==> src/rtl/seq_chunk_adder.sv <==
// Multi-cycle adder/subtractor that adds CHUNK bits per clock, LSB slice first.
// Operands are latched on accept; s/cout/ovf update only when the last slice completes.
//
// state | meaning
// IDLE  | waiting for start; outputs hold the last result
// ADD   | one CHUNK-bit slice added per edge, busy high
// DONE  | result valid, done high for this single cycle
module seq_chunk_adder #(
  parameter int WIDTH = 16,
  parameter int CHUNK = 4
) (
  input  logic             clk,
  input  logic             reset,
  input  logic             start,
  input  logic             sub,
  input  logic [WIDTH-1:0] a,
  input  logic [WIDTH-1:0] b,
  input  logic             cin,
  output logic [WIDTH-1:0] s,
  output logic             cout,
  output logic             ovf,
  output logic             busy,
  output logic             done
);

  localparam int N    = WIDTH / CHUNK;
  localparam int CNTW = (N > 1) ? $clog2(N) : 1;
  localparam logic [CNTW-1:0] LAST = CNTW'(N - 1);

  typedef enum logic [1:0] {IDLE, ADD, DONE} state_t;

  state_t           state;
  logic [WIDTH-1:0] op_a;
  logic [WIDTH-1:0] op_b;
  logic [WIDTH-1:0] acc;
  logic [WIDTH-1:0] acc_nxt;
  logic             carry;
  logic [CNTW-1:0]  cnt;
  logic [CHUNK:0]   slice_sum;
  logic             msb_cin;

  // Operands shift right each cycle so the active slice is always at the bottom;
  // finished slices enter the accumulator from the top.
  always_comb begin
    slice_sum = {1'b0, op_a[CHUNK-1:0]} + {1'b0, op_b[CHUNK-1:0]} + {{CHUNK{1'b0}}, carry};
    acc_nxt   = (acc >> CHUNK) | (WIDTH'(slice_sum[CHUNK-1:0]) << (WIDTH - CHUNK));
    msb_cin   = op_a[CHUNK-1] ^ op_b[CHUNK-1] ^ slice_sum[CHUNK-1];
  end

  always_ff @(posedge clk) begin
    if (reset) begin
      state <= IDLE;
      s     <= '0;
      cout  <= 1'b0;
      ovf   <= 1'b0;
      busy  <= 1'b0;
      done  <= 1'b0;
      op_a  <= '0;
      op_b  <= '0;
      acc   <= '0;
      carry <= 1'b0;
      cnt   <= '0;
    end else begin
      case (state)
        IDLE: begin
          if (start) begin
            op_a  <= a;
            op_b  <= sub ? ~b : b;
            carry <= sub ? 1'b1 : cin;
            acc   <= '0;
            cnt   <= LAST;
            busy  <= 1'b1;
            state <= ADD;
          end
        end
        ADD: begin
          op_a  <= op_a >> CHUNK;
          op_b  <= op_b >> CHUNK;
          acc   <= acc_nxt;
          carry <= slice_sum[CHUNK];
          if (cnt == '0) begin
            s     <= acc_nxt;
            cout  <= slice_sum[CHUNK];
            ovf   <= msb_cin ^ slice_sum[CHUNK];
            busy  <= 1'b0;
            done  <= 1'b1;
            state <= DONE;
          end else begin
            cnt <= cnt - 1'b1;
          end
        end
        DONE: begin
          done  <= 1'b0;
          state <= IDLE;
        end
        default: begin
          busy  <= 1'b0;
          done  <= 1'b0;
          state <= IDLE;
        end
      endcase
    end
  end

endmodule

==> config.mk <==
export PLATFORM = ihp-sg13g2
export DESIGN_NAME = seq_chunk_adder
export DESIGN_NICKNAME = d
export VERILOG_FILES = /design/src/rtl/seq_chunk_adder.sv
export SDC_FILE = /design/constraint.sdc
export NUM_CORES = 1
export LEC_CHECK = 0
export ABC_AREA = 1
export BUFFER_PORTS_ARGS = -buffer_cell sg13g2_buf_4
export CAP_MARGIN = 5
export CORE_AREA = 18 18 139 112
export DETAILED_ROUTE_END_ITERATION = 8
export DIE_AREA = 0 0 157 130
export GPL_ROUTABILITY_DRIVEN = 0
export GPL_TIMING_DRIVEN = 0
export PLACE_DENSITY_LB_ADDON = 0.3
export SLEW_MARGIN = 20
export SYNTH_ARGS = -nofsm -noshare
export SYNTH_HDL_FRONTEND = slang
export SYNTH_SLANG_ARGS = --single-unit
==> constraint.sdc <==
create_clock -name clk -period 1.76 [get_ports clk]
set_input_delay 0.352 -clock clk [delete_from_list [all_inputs] [get_ports clk]]
set_output_delay 0.352 -clock clk [all_outputs]
set_load 0.02 [all_outputs]
==> ihp-sg13g2_excerpts/config.mk <==
# Some lines of ihp-sg13g2/config.mk
# The design's config.mk overrides what is set with ?=.
export DONT_USE_CELLS += \
sg13g2_lgcp_1 \
sg13g2_sighold \
sg13g2_slgcp_1 \
sg13g2_dfrbp_2
export MIN_ROUTING_LAYER    ?= Metal2
export MAX_ROUTING_LAYER    ?= Metal5
==> ihp-sg13g2_excerpts/tech.lef <==
# Some lines of ihp-sg13g2/lef/sg13g2_tech.lef
LAYER Metal1
  TYPE ROUTING ;
  DIRECTION HORIZONTAL ;
  PITCH 0.42 ;
  WIDTH 0.16 ;
END Metal1
LAYER Metal2
  TYPE ROUTING ;
  DIRECTION VERTICAL ;
  PITCH 0.48 ;
  WIDTH 0.20 ;
END Metal2
LAYER Metal3
  TYPE ROUTING ;
  DIRECTION HORIZONTAL ;
  PITCH 0.42 ;
  WIDTH 0.20 ;
END Metal3
LAYER Metal4
  TYPE ROUTING ;
  DIRECTION VERTICAL ;
  PITCH 0.48 ;
  WIDTH 0.20 ;
END Metal4
LAYER Metal5
  TYPE ROUTING ;
  DIRECTION HORIZONTAL ;
  PITCH 0.42 ;
  WIDTH 0.20 ;
END Metal5
# Some lines of ihp-sg13g2/lef/sg13g2_stdcell.lef
SITE CoreSite
  CLASS CORE ;
  SIZE 0.48 BY 3.78 ;
END CoreSite
==> ihp-sg13g2_excerpts/setRC.tcl <==
# Some lines of ihp-sg13g2/setRC.tcl
# kohm/um and pF/um, for estimates until the routed wires are extracted.
set_layer_rc -layer Metal2 -resistance 2.53519E-03 -capacitance 1.69121E-04
set_layer_rc -layer Metal3 -resistance 1.54329E-03 -capacitance 1.82832E-04
set_layer_rc -layer Metal4 -resistance 6.31424E-04 -capacitance 1.66454E-04
set_layer_rc -layer Metal5 -resistance 6.84051E-04 -capacitance 8.57431E-05
set_wire_rc -signal -resistance 2.07259E-03 -capacitance 1.73072E-04
set_wire_rc -clock -resistance 2.48603E-03 -capacitance 1.44812E-04
==> ihp-sg13g2_excerpts/cells.lib <==
/* Excerpt of the cell library that the flow read, with its values unchanged. It holds, for a
   selection of cell families, the type with the most total area after synthesis (run 1). It also
   covers part of the worst setup path after synthesis (run 1). Delay tables are given for some arcs
   of that path. Other cells, attributes and tables are omitted. */
/* ihp-sg13g2/lib/sg13g2_stdcell_typ_1p20V_25C.lib */
library (sg13g2_stdcell_typ_1p20V_25C) {
  delay_model : table_lookup;
  capacitive_load_unit (1,pf);
  leakage_power_unit : "1pW";
  time_unit : "1ns";
  voltage_unit : "1V";
  nom_temperature : 25;
  nom_voltage : 1.2;
  operating_conditions (sg13g2_stdcell_typ_1p20V_25C) {
    process : 1;
    temperature : 25;
    voltage : 1.2;
  }
  lu_table_template (TIMING_DELAY_7x7ds1) {
    variable_1 : input_net_transition;
    variable_2 : total_output_net_capacitance;
  }
  cell (sg13g2_a21oi_1) {
    area : 9.072;
    cell_leakage_power : 114.477;
    pin (Y) {
      direction : "output";
      function : "!((A1*A2)+B1)";
      max_capacitance : 0.3;
      timing () {
        related_pin : "A1";
        timing_sense : negative_unate;
        timing_type : combinational;
        cell_rise (TIMING_DELAY_7x7ds1) {
          index_1 ("0.0186, 0.0966, 0.174, 0.3294, 0.6408, 1.263, 2.5074");
          index_2 ("0.001, 0.0234, 0.039, 0.0648, 0.108, 0.18, 0.3");
          values ( \
            "0.0469102, 0.178703, 0.268736, 0.417645, 0.666346, 1.08112, 1.77306", \
            "0.0726478, 0.211162, 0.301619, 0.450773, 0.700058, 1.11469, 1.80719", \
            "0.0867366, 0.238452, 0.33006, 0.479457, 0.728737, 1.14493, 1.8359", \
            "0.104241, 0.286579, 0.384197, 0.536899, 0.787412, 1.20277, 1.8944", \
            "0.123357, 0.362764, 0.476565, 0.644055, 0.90416, 1.32262, 2.015", \
            "0.142695, 0.469674, 0.613915, 0.814119, 1.10644, 1.5496, 2.25152", \
            "0.167298, 0.610371, 0.806202, 1.06678, 1.42268, 1.93598, 2.69387" \
          );
        }
      }
    }
    pin (A1) {
      direction : "input";
      capacitance : 0.00301392;
    }
    pin (A2) {
      direction : "input";
      capacitance : 0.00304949;
    }
    pin (B1) {
      direction : "input";
      capacitance : 0.00287829;
    }
  }
  cell (sg13g2_dfrbpq_1) {
    area : 48.9888;
    cell_leakage_power : 510.516;
    pin (Q) {
      direction : "output";
      function : "IQ";
      max_capacitance : 0.3;
    }
    pin (CLK) {
      direction : "input";
      capacitance : 0.00276968;
    }
    pin (D) {
      direction : "input";
      capacitance : 0.00141962;
    }
    pin (RESET_B) {
      direction : "input";
      capacitance : 0.00508666;
    }
    ff (IQ,IQN) {
      clear : "RESET_B'";
      clocked_on : "CLK";
      next_state : "D";
    }
  }
  cell (sg13g2_nand2_1) {
    area : 7.2576;
    cell_leakage_power : 81.2456;
    pin (Y) {
      direction : "output";
      function : "!(A*B)";
      max_capacitance : 0.3;
    }
    pin (A) {
      direction : "input";
      capacitance : 0.00288593;
    }
    pin (B) {
      direction : "input";
      capacitance : 0.00297812;
    }
  }
  cell (sg13g2_nor2_1) {
    area : 7.2576;
    pin (Y) {
      direction : "output";
      function : "!(A+B)";
      max_capacitance : 0.3;
      timing () {
        related_pin : "A";
        timing_sense : negative_unate;
        timing_type : combinational;
        cell_rise (TIMING_DELAY_7x7ds1) {
          index_1 ("0.0186, 0.0966, 0.174, 0.3294, 0.6408, 1.263, 2.5074");
          index_2 ("0.001, 0.0234, 0.039, 0.0648, 0.108, 0.18, 0.3");
          values ( \
            "0.0419479, 0.172917, 0.262696, 0.410879, 0.65908, 1.07259, 1.76256", \
            "0.0656106, 0.20404, 0.294121, 0.442904, 0.691418, 1.10509, 1.79543", \
            "0.078468, 0.231196, 0.322426, 0.471306, 0.720053, 1.13415, 1.82326", \
            "0.0942048, 0.278964, 0.376611, 0.528871, 0.778382, 1.19248, 1.88214", \
            "0.113173, 0.354733, 0.468592, 0.635964, 0.89528, 1.31255, 2.0027", \
            "0.138483, 0.462657, 0.607311, 0.806095, 1.09842, 1.54006, 2.23976", \
            "0.171975, 0.607649, 0.801928, 1.06065, 1.41535, 1.92632, 2.68189" \
          );
        }
      }
    }
    pin (A) {
      direction : "input";
      capacitance : 0.00304068;
    }
    pin (B) {
      direction : "input";
      capacitance : 0.00291906;
    }
  }
  cell (sg13g2_o21ai_1) {
    area : 9.072;
    cell_leakage_power : 126.64;
    pin (Y) {
      direction : "output";
      function : "!((A1+A2)*B1)";
      max_capacitance : 0.3;
    }
    pin (A1) {
      direction : "input";
      capacitance : 0.00337155;
    }
    pin (A2) {
      direction : "input";
      capacitance : 0.0033406;
    }
    pin (B1) {
      direction : "input";
      capacitance : 0.00320963;
    }
  }
  cell (sg13g2_xor2_1) {
    area : 14.5152;
    cell_leakage_power : 184.817;
    pin (X) {
      direction : "output";
      function : "(A^B)";
      max_capacitance : 0.3;
    }
    pin (A) {
      direction : "input";
      capacitance : 0.00574527;
    }
    pin (B) {
      direction : "input";
      capacitance : 0.00513561;
    }
  }
}
==> Use of the excerpt's cells after synthesis (run 1) <==
{ "synth_cell_usage": {"columns": ["cell_type", "n", "total_area_um2"], "rows": [
  ["dfrbpq_1", 69, 3380.2],
  ["a21oi_1", 60, 544.3],
  ["o21ai_1", 41, 372.0],
  ["xor2_1", 16, 232.2],
  ["nand2_1", 27, 196.0],
  ["nor2_1", 24, 174.2],
  ["types not in the excerpt (17)", 110, 1028.0],
  ["total", 347, 5926.9]
]} }

==> Slew, load and delay along the worst setup path after synthesis (run 1) <==
No wires, ideal clock.
{ "synth_path_start": {"kind": "input to register", "port_arrival_ns": 0.3520} }
{ "synth_arcs": {"columns": ["cell_type", "pins", "edges", "in_slew_ns", "load_pF", "cell_delay_ns"], "rows": [
  ["inv_1", "A to Y", "rise to fall", 0.0000, 0.0060, 0.0255],
  ["a21oi_1", "A2 to Y", "fall to rise", 0.0215, 0.0079, 0.0964],
  ["inv_1", "A to Y", "rise to fall", 0.0960, 0.0067, 0.0594],
  ["buf_1", "A to X", "fall to fall", 0.0412, 0.0287, 0.1296],
  ["nor2_1", "A to Y", "fall to rise", 0.0956, 0.0031, 0.0783],
  ["nand2_1", "B to Y", "rise to fall", 0.0530, 0.0030, 0.0549],
  ["a21oi_1", "A1 to Y", "fall to rise", 0.0334, 0.0014, 0.0542]
]} }
{ "synth_capture": {"arrival_time_ns": 0.8504, "required_ns": 1.6338, "path_slack_ns": 0.7835} }

==> results of run 1 <==
area by class of cell:
class / count / area share (%)
inverters: 23 / 1.667
flip-flops and latches: 69 / 43.13
clock buffers: 17 / 5.000
clock inverters: 11 / 0.7639
tie cells: 69 / 6.389
plain buffers: 25 / 3.009
multi-input cells: 229 / 27.73
repair buffers: 79 / 12.31
layer usage:
layer	up-vias	share of wire (%)	track usage [%]
Metal5	-	0	0
Metal4	0	2.9	0
Metal3	65	43	13.39
Metal2	1264	54	21.16
Metal1	1505	-	-
critical path: cells and delay by family, from the launching register on:
family | cells | cell delay (ns)
AOI/OAI and AO/OA | 2 | 0.22
buffers and inverters | 5 | 0.68
and+or+nand+nor | 1 | 0.12
DFF | 1 | 0.21
cells by family after synthesis:
group	Yosys count	synth area share, %
XOR/XNOR	19	4.653
flip-flops	69	57.03
AND/OR/NAND/NOR	81	11.02
AO/OA/AOI/OAI	129	20.99
buffers and inverters	48	6.184
other	1	0.1225
power breakdown:
| part | internal [uW] | switching [uW] | total (uW) |
|---|---|---|---|
| Clock | 703 | 455 | 1160 |
| Combinational | 196 | 264 | 460 |
| Sequential | 2280 | 49.0 | 2330 |
| Total | 3180 | 768 | 3940 |
synth_stat cells:
cell type / number / share of area [%]
or2_1: 1 / 0.15
nand2_2: 4 / 0.73
nand2_1: 27 / 3.3
a221oi_1: 5 / 1.2
xnor2_1: 3 / 0.73
nand3_1: 5 / 0.77
dfrbpq_1: 69 / 57
nor3_1: 1 / 0.15
nor2_2: 2 / 0.37
tiehi: 1 / 0.12
a21o_1: 3 / 0.64
inv_2: 3 / 0.37
a21oi_1: 60 / 9.2
buf_4: 1 / 0.24
buf_2: 8 / 1.2
xor2_1: 16 / 3.9
buf_8: 2 / 0.80
a22oi_1: 20 / 3.7
inv_1: 20 / 1.8
nor2b_1: 17 / 2.6
buf_1: 14 / 1.7
o21ai_1: 41 / 6.3
nor2_1: 24 / 2.9
how the worst min path moves through the flow:
stage / slack [ns] / cells past startpoint / end / startpoint
global placement: 0.28 / 2 / s[4] / s[4]
finish: 0.22 / 3 / op_a[12] / a[12]
CTS: 0.21 / 3 / op_a[12] / a[12]
detailed placement: 0.28 / 2 / s[7] / s[7]
floorplan: 0.28 / 2 / s[11] / acc[15]
global route: 0.20 / 3 / op_a[12] / a[12]
state kept, by name, indices dropped and copies added, names as in the netlist:
| register | cells |
|---|---|
| op_a | 16 |
| op_b | 16 |
| state | 2 |
| cnt | 2 |
| acc | 12 |
| busy | 1 |
| carry | 1 |
| s | 16 |
| done | 1 |
| cout | 1 |
| ovf | 1 |
per-stage QoR:
step                      area (um^2)  total power, uW  hold WS, ns  cells  util (%)
after CTS                        7838             3954       0.2066    522     71.71
after global routing             7838             4096       0.1954    522     71.71
final                            7838             3945       0.2224    522     71.71
after detailed placement         7386             2802       0.2830    494     67.58
after floorplan                  6421             2602       0.2770    415         -
after global placement           7205             2762       0.2799    469     65.92
==> metrics.yaml, run 1 <==
final_layout:
  synthToLayoutAreaGrowth_pct: 32.23
  finalNetCount: 550
  multi_input_area_um2: 2174
  regArea_um2: 3380
  fillers: 514
  drive_gt1_share_pct: 17.43
  diodes: 0
  layout_common_cells: "69 x dfrbpq_1, 69 x tiehi, 60 x a21oi_1"
clocking:
  postCtsHoldBufs: 0
  clock_path_buffers: 2
  htree_levels: 4
  clk_latency_ns: 0.33
  clkTransAtPathRegs_ns: 0.04
  cts_setup_buffers: 0
  clock-sinks: 69
  cts-root-buf: "buf_4"
  cts_resized: 0
  tritoncts: "done"
  numCtsBuffers: 17
worst_setup_path:
  crit_slowest_cell: "dfrbpq_1"
  crit_type: "reg -> reg"
  worstPathCellList: "inv_2 -> nor2_2 -> buf_2 -> buf_1 -> buf_2 -> buf_1 -> a21oi_1 -> a21oi_1"
  arrival_ns: 1.56
  reg2reg_from: "state[0]"
  critPathCaptureType: "register"
  cp-start-kind: "register"
  rr_worst_depth: 8
  path_max_fanout: 8
  rrSetupSlack_ns: 0.40
  startpoint: "state[0]"
  rr_endpoint: "op_a[7]"
  critPathRequiredTime_ns: 1.96
  cp-endpoint: "op_a[7]"
  slowest_delay_ns: 0.21
timing:
  period_share_pct: 77.08
  drv_fanout: 1
  rsz0062_at_grt: "no"
  fin_setup_tns_ns: 0
  slew_violations: 0
  hold_viol: 0
  min_period_ns: 1.357
  max_freq_mhz: 737.1
  slew-limit-headroom_pct: 90.01
  fin_skew_ns: 0.006751
  finalSetupViolations: 0
  setup_ws_ns: 0.4033
  worstMarginPinSlew_ns: 0.2506
synth:
  yosys_register_bits: 69
  yosysWarnings: 1
  syn_area_per_cell_um2: 17.08
  syn_area_um2: 5928
  ys_seq_area_share_pct: 57.03
  synth_cell_types: 23
  syn_inst: 347
status:
  outcome: "finished with violations"
  violations: "max-fanout violations"
placed_design:
  dp_slack_ns: 0.3130
  portBuffers: 54
  dp_hpwl_um: 9431
global_routing:
  grt_pass1_wl_um: 19400
  antenna_found_initial: 0
  overflow: 0
  grt_pass1_vias: 3006
  grt_max_degree: 17
  grt_use_total_pct: 8.454
worst_hold_path:
  hp-class: "in -> reg"
detailed_routing:
  wl_per_cell_um: 23.16
  vias: 2834
  drt_pass1_iterations: 4
  totalWireLength_um: 12090
  ant_nets: 0
  wl_metal2_um: 6516
  dr_wl_metal4_um: 354
  dr_wl_metal3_um: 5220
  drc: 0
  viasPerCell: 5.429
  dr.first_iter.drc_count: 147
die:
  ioPinCount: 57
  core_um2: 10930
  start_util_pct: 54.23
  rows: 24
  die_x_um: 157
  die_h_um: 130
  dieArea_um2: 20410
  well_tap_count: 0
power_and_ir_drop:
  peakVddDrop_mv: 5.184
  p_leak_uw: 0.2437
  power_density_nw_per_um2: 503.3
run:
  cap_violations: 0
No activity file was read; power rests on OpenSTA's default activity.
==> run 2: changes to the inputs <==
Settings changed: ABC_AREA 1 to 0, CORE_AREA 18 18 139 112 to 18 18 147 118, DIE_AREA 0 0 157 130 to 0 0 165 136.
Clock period 1.76 ns to 1.2 ns, I/O delays scaled along.
==> run 2 against run 1 <==
Net effect:
- the run still ends with max-fanout violations unresolved
- largest power group unchanged
- sequential power increased by 44%
- critical path depth unchanged
- clock power increased by 46%
- synthesized cell count increased by 6.3%
- critical endpoint is now s[4]
- fmax increased by 20%
==> metrics.yaml, run 2 <==
status:
  outcome: "finished with violations"
  violations: "max-fanout violations"
die:
  well_tap_count: 0  # unchanged
  core_um2: 12640  # +16%
  ioPinCount: 57  # unchanged
  die_h_um: 136  # +4.6%
  start_util_pct: 48.92  # -5.3 points
  die_x_um: 165  # +5.1%
  rows: 26  # +8.3%
  dieArea_um2: 22440  # +9.9%
worst_setup_path:
  cp-endpoint: "s[4]"
  worstPathCellList: "nor2b_2 -> and2_1 -> buf_4 -> buf_4 -> buf_4 -> buf_8 -> nand2_1 -> a21oi_2"
  critPathCaptureType: "register"
  critPathRequiredTime_ns: 1.40  # -0.56 ns
  crit_path_frequent_cell: "buf_4"
  path_max_fanout: 8  # unchanged
  reg2reg_from: "state[0]"
  rr_endpoint: "s[4]"
  crit_type: "reg -> reg"
  rrSetupSlack_ns: 0.07  # -0.34 ns
  slowest_delay_ns: 0.21  # about the same
  arrival_ns: 1.33  # -0.23 ns
  crit_slowest_cell: "dfrbpq_2"
  startpoint: "state[0]"
  cp-start-kind: "register"
  rr_worst_depth: 8  # unchanged
detailed_routing:
  ant_nets: 0  # unchanged
  dr.first_iter.drc_count: 215  # +46%
  drt_pass1_iterations: 4  # unchanged
  vias: 2990  # +5.5%
  drc: 0  # unchanged
  totalWireLength_um: 12370  # +2.3%
  viasPerCell: 5.486  # +1.1%
  wl_per_cell_um: 22.70  # -2.0%
final_layout:
  fillers: 652  # +27%
  layout_common_cells: "69 x tiehi, 68 x dfrbpq_1, 61 x buf_4"
  regArea_um2: 3382  # about the same
  synthToLayoutAreaGrowth_pct: 32.18  # about the same
  diodes: 0  # unchanged
  multi_input_area_um2: 2524  # +16%
  final_common_cell: "tiehi"
  postLayoutCellArea_um2: 8176  # +4.3%
  reg_top3: "op_a (16), op_b (16), s (16)"
  drive_gt1_share_pct: 18.17  # +0.73 points
  finalNetCount: 573  # +4.2%
  stdcell_count: 545  # +4.4%
clocking:
  numCtsBuffers: 17  # unchanged
  tritoncts: "done"
  clock-sinks: 69  # unchanged
  clk_latency_ns: 0.33  # about the same
  clkTransAtPathRegs_ns: 0.03  # about the same
  clock_path_buffers: 2  # unchanged
  postCtsHoldBufs: 0  # unchanged
  htree_levels: 4  # unchanged
  cts-root-buf: "buf_4"
synth:
  synth_area_leaders: "dfrbpq_1 55%, nand2_1 5.8%, nor2_1 5.8%"
  synth_cell_types: 27  # +17%
  yosys_register_bits: 69  # unchanged
  syn_inst: 369  # +6.3%
  synth_top_cell_by_area: "dfrbpq_1"
  netlist.area_leader.share_pct: 54.66  # -2.4 points
  synth_most_common_cell: "dfrbpq_1"
  yosysWarnings: 1  # unchanged
  ys_seq_area_share_pct: 54.66  # -2.4 points
  synth_common_cells: "69 x dfrbpq_1, 49 x nand2_1, 49 x nor2_1, 38 x a21oi_1, 29 x a22oi_1"
  synth_ff_type: "dfrbpq_1"
  syn_area_um2: 6185  # +4.3%
  syn_area_per_cell_um2: 16.76  # -1.9%
worst_hold_path:
  hp-class: "in -> reg"
  min_from: "a[13]"
power_and_ir_drop:
  power_density_nw_per_um2: 696.0  # +38%
  peakVddDrop_mv: 10.10  # +95%
  p_leak_uw: 0.3261  # +34%
placed_design:
  dpl.cell_count: 514  # +4.0%
  place_area_um2: 7630  # +3.3%
  dp_hpwl_um: 9722  # +3.1%
  dp_slack_ns: -0.1965  # -0.5095 ns
  portBuffers: 54  # unchanged
timing:
  fin_skew_ns: 0.003068  # -0.003683 ns
  fin_setup_tns_ns: 0  # unchanged
  hold_viol: 0  # unchanged
  slew_violations: 0  # unchanged
  slew-limit-headroom_pct: 89.35  # -0.65 points
  worstMarginPinSlew_ns: 0.2669  # +0.01632 ns
  period_share_pct: 94.50  # +17 points
  hold_ws_ns: 0.09087  # -0.1316 ns
  drv_fanout: 1  # unchanged
  rsz0062_at_grt: "yes"
  finalSetupViolations: 0  # unchanged
  max_freq_mhz: 881.9  # +20%
  setup_ws_ns: 0.06605  # -0.3373 ns
  min_period_ns: 1.134  # -0.2227 ns
global_routing:
  overflow: 0  # unchanged
  antenna_found_initial: 0  # unchanged
  grt_pass1_wl_um: 19480  # +0.41%
  grt_max_degree: 17  # unchanged
  grt_pass1_vias: 3069  # +2.1%
  grt_use_total_pct: 7.842  # -0.61 points
run:
  cap_violations: 0  # unchanged
## run 2: changes by cell type after synthesis, moves of 16 or more
cell,previous run,this run
nor2b_1,17,0
nand2_1,27,49
a21oi_1,60,38
nor2_1,24,49
nor3_1,1,17
o21ai_1,41,15
## run 2: cell type report
class                      count  share of cell area (%)
sequential                    69                   41.37
multi-input combinational    260                   30.87
timing repair buffer          80                   12.47
tie                           69                   6.125
clock buffer                  17                   4.794
buffer                        26                   2.774
inverter                      13                  0.8655
clock inverter                11                  0.7324
## run 2: worst max-delay path: cells and delay by family, from the launching register on
family          cells  cell delay, ns
simple gates        3            0.32
flops               1            0.21
compound gates      1            0.08
buf+inv             4            0.39
## run 2: through the flow
| step | total power, uW | util [%] |
|---|---|---|
| detailed placement | 3998 | 60.35 |
| finish | 5690 | 64.67 |
| global route | 5911 | 64.67 |
| global placement | 3944 | 59.03 |
| floorplan | 3757 | - |
| CTS | 5698 | 64.09 |
## run 2: cells by family after synthesis
group	count (synthesis)	synth area share, %
compound gates	86	13.71
mux	13	3.814
flops	69	54.66
other cells	1	0.1174
xor+xnor	22	5.164
buf+inv	39	4.724
simple gates	139	17.81
## run 2: worst min-delay path by stage
stage	to	slack, ns	depth (start not counted)
CTS	op_a[15]	0.08	3
finish	op_a[13]	0.09	3
detailed placement	op_b[0]	0.28	2
global route	op_a[13]	0.06	3
global placement	op_b[5]	0.28	2
floorplan	acc[12]	0.27	2
## run 2: layer usage
layer,share of wire [%],track usage (%),wire [um],vias up
Metal1,-,-,-,1584
Metal3,45,12.84,5598,57
Metal5,0,0,0,-
Metal4,2.5,0,311,0
Metal2,52,19.28,6464,1349
## run 2: power breakdown
part	total (uW)	switching, uW	internal, uW
registers	3360	71.2	3290
logic	643	350	293
clock network	1690	657	1030
## run 2: what timing repair did
| item | 4_1_cts | 5_1_grt |
|---|---|---|
| gates resized for setup | 8 | 12 |
| endpoints found under the setup margin | 19 | 42 |
| endpoints found under the hold margin | 0 | 0 |
| setup buffers | 0 | 3 |
==> run 3: changes to the inputs <==
Settings changed: GPL_TIMING_DRIVEN 0 to unset.
==> run 3 against run 2 <==
Net effect:
- the run still ends with max-fanout violations unresolved
- non-clock buffer count is 8 lower
- cell count shrank 1.5%
- final area down 0.53%
- hold slack lost 0.016 ns
- wire length fell by 6.5%
- via count is 3.0% lower
- highest routed layer unchanged
- register-to-register slack better by 0.04 ns
- setup slack improved by 0.035 ns
- sequential cell count stayed put
==> metrics.yaml, run 3 (same netlist as run 2, synthesis figures left out) <==
status:
  outcome: "finished with violations"
  violations: "max-fanout violations"
clocking:
  postCtsHoldBufs: 0  # unchanged
  clock_path_buffers: 2  # unchanged
  clk_latency_ns: 0.33  # about the same
  numCtsBuffers: 17  # unchanged
  clock-sinks: 69  # unchanged
  cts-root-buf: "buf_4"
  clkTransAtPathRegs_ns: 0.03  # about the same
  tritoncts: "done"
  htree_levels: 4  # unchanged
worst_setup_path:
  crit_type: "reg -> reg"
  arrival_ns: 1.30  # -0.03 ns
  rrSetupSlack_ns: 0.10  # +0.04 ns
  rr_endpoint: "op_b[10]"
  reg2reg_from: "state[0]"
  critPathRequiredTime_ns: 1.40  # about the same
  cp-start-kind: "register"
  path_max_fanout: 8  # unchanged
  rr_worst_depth: 5  # -3
  critPathCaptureType: "register"
detailed_routing:
  wl_per_cell_um: 21.53  # -5.2%
  vias: 2901  # -3.0%
  viasPerCell: 5.402  # -1.5%
  dr_wl_metal3_um: 4952  # -12%
  wl_metal2_um: 6325  # -2.2%
  dr.first_iter.drc_count: 182  # -15%
  drt_pass1_iterations: 4  # unchanged
  ant_nets: 0  # unchanged
  drc: 0  # unchanged
  totalWireLength_um: 11560  # -6.5%
  dr.max_layer_used: "Metal4"
  dr_wl_metal4_um: 286  # -8.0%
timing:
  drv_fanout: 1  # unchanged
  worstMarginPinSlew_ns: 0.3576  # +0.09065 ns
  finalSetupViolations: 0  # unchanged
  min_period_ns: 1.099  # -0.03516 ns
  fin_skew_ns: 0.004906  # +0.001838 ns
  slew-limit-headroom_pct: 85.74  # -3.6 points
  hold_ws_ns: 0.07516  # -0.01570 ns
  setup_ws_ns: 0.1012  # +0.03516 ns
  rsz0062_at_grt: "no"
  slew_violations: 0  # unchanged
  hold_viol: 0  # unchanged
  max_freq_mhz: 910.1  # +3.2%
  period_share_pct: 91.57  # -2.9 points
  fin_setup_tns_ns: 0  # unchanged
final_layout:
  reg_top3: "op_a (16), op_b (16), s (16)"
  drive_gt1_share_pct: 16.20  # -2.0 points
  regArea_um2: 3380  # about the same
  diodes: 0  # unchanged
  synthToLayoutAreaGrowth_pct: 31.48
  multi_input_area_um2: 2506  # -0.72%
  stdcell_count: 537  # -1.5%
  finalNetCount: 565  # -1.4%
  layout_common_cells: "69 x dfrbpq_1, 69 x tiehi, 59 x buf_4"
  fillers: 644  # -1.2%
worst_hold_path:
  hp-class: "in -> reg"
  hold_path_depth: 2  # -1
  min_from: "reset"
  hold-path-endpoint: "op_b[2]"
die:
  dieArea_um2: 22440  # unchanged
  die_x_um: 165  # unchanged
  start_util_pct: 48.92  # unchanged
  ioPinCount: 57  # unchanged
  core_um2: 12640  # unchanged
  die_h_um: 136  # unchanged
  well_tap_count: 0  # unchanged
  rows: 26  # unchanged
placed_design:
  dpl.cell_count: 508  # -1.2%
  portBuffers: 56  # +3.7%
  dp_slack_ns: 0.06520  # +0.2617 ns
  dp_hpwl_um: 9092  # -6.5%
power_and_ir_drop:
  clock_power_share_pct: 29.7  # about the same
  power_frac_seq_pct: 59.4  # +0.4 points
  intPower_uw: 4611  # about the same
  power_frac_comb_pct: 10.9  # -0.4 points
  power_density_nw_per_um2: 696.2  # about the same
  swShare_pct: 18.56  # -0.39 points
  p_leak_uw: 0.3311  # +1.5%
  p_sw_uw: 1051  # -2.6%
  peakVddDrop_mv: 6.107  # -40%
run:
  cap_violations: 0  # unchanged
global_routing:
  grt_max_degree: 17  # unchanged
  antenna_found_initial: 0  # unchanged
  grt_use_total_pct: 7.558  # -0.28 points
  grt_pass1_vias: 3126  # +1.9%
  overflow: 0  # unchanged
  grt_pass1_wl_um: 19140  # -1.7%
run 3: cell count changes in the layout (fill, tap and decap cells not counted):
cell	delta
a21oi_1	+2
a21oi_2	-2
buf_1	-1
buf_2	-9
buf_4	-2
buf_8	+4
dfrbpq_1	+1
dfrbpq_2	-1
nand2_1	+1
nand2_2	-1
nor2_1	+1
nor2_2	-1
run 3: power groups by stage:
stage	clock (uW)	sequential, uW	combinational, uW
after floorplan	0	3380	379
after global placement	0	3390	592
after detailed placement	0	3400	607
after CTS	1720	3360	611
after global routing	1840	3380	685
final	1680	3360	616
run 3: worst max-delay path by stage:
stage	to	cells after the start	from	slack (ns)
after detailed placement	op_b[10]	6	start	0.07
after floorplan	op_b[5]	5	sub	0.29
after global routing	op_b[10]	5	state[0]	0.003
after CTS	s[2]	5	state[0]	0.07
final	op_b[10]	5	state[0]	0.10
after global placement	op_b[0]	6	start	0.10
run 3: layout make-up:
| class | count | area share (%) |
|---|---|---|
| Sequential cell | 69 | 41.57 |
| Clock buffer | 17 | 4.819 |
| Inverter | 13 | 0.8701 |
| Clock inverter | 11 | 0.7363 |
| Multi-Input combinational cell | 260 | 30.81 |
| Tie cell | 69 | 6.158 |
| Timing Repair Buffer | 98 | 15.04 |
run 3: timing repair:
item	in CTS	in global routing
gates resized for setup	0	1
setup buffers	0	1
setup endpoints to repair	0	4
run 3: critical path, cell delays in order, from the launching register on:
cell	delay, ns
dfrbpq_1	0.22
nand2b_1	0.13
nor2_1	0.30
buf_8	0.17
a22oi_1	0.07
a21oi_1	0.08
run 3: layer usage:
metal / vias to the layer above / track usage [%]
Metal5: - / 0
Metal1: 1569 / -
Metal4: 0 / 0.04155
Metal2: 1280 / 18.84
Metal3: 52 / 12.14
run 3: metrics by stage:
step / instance area, um^2 / power, uW / utilization (%)
final: 8132 / 5662 / 64.32
after global placement: 7664 / 3981 / 60.62
after detailed placement: 7671 / 4003 / 60.68
after CTS: 8123 / 5695 / 64.25
after global routing: 8132 / 5895 / 64.32
after floorplan: 6679 / 3757 / -
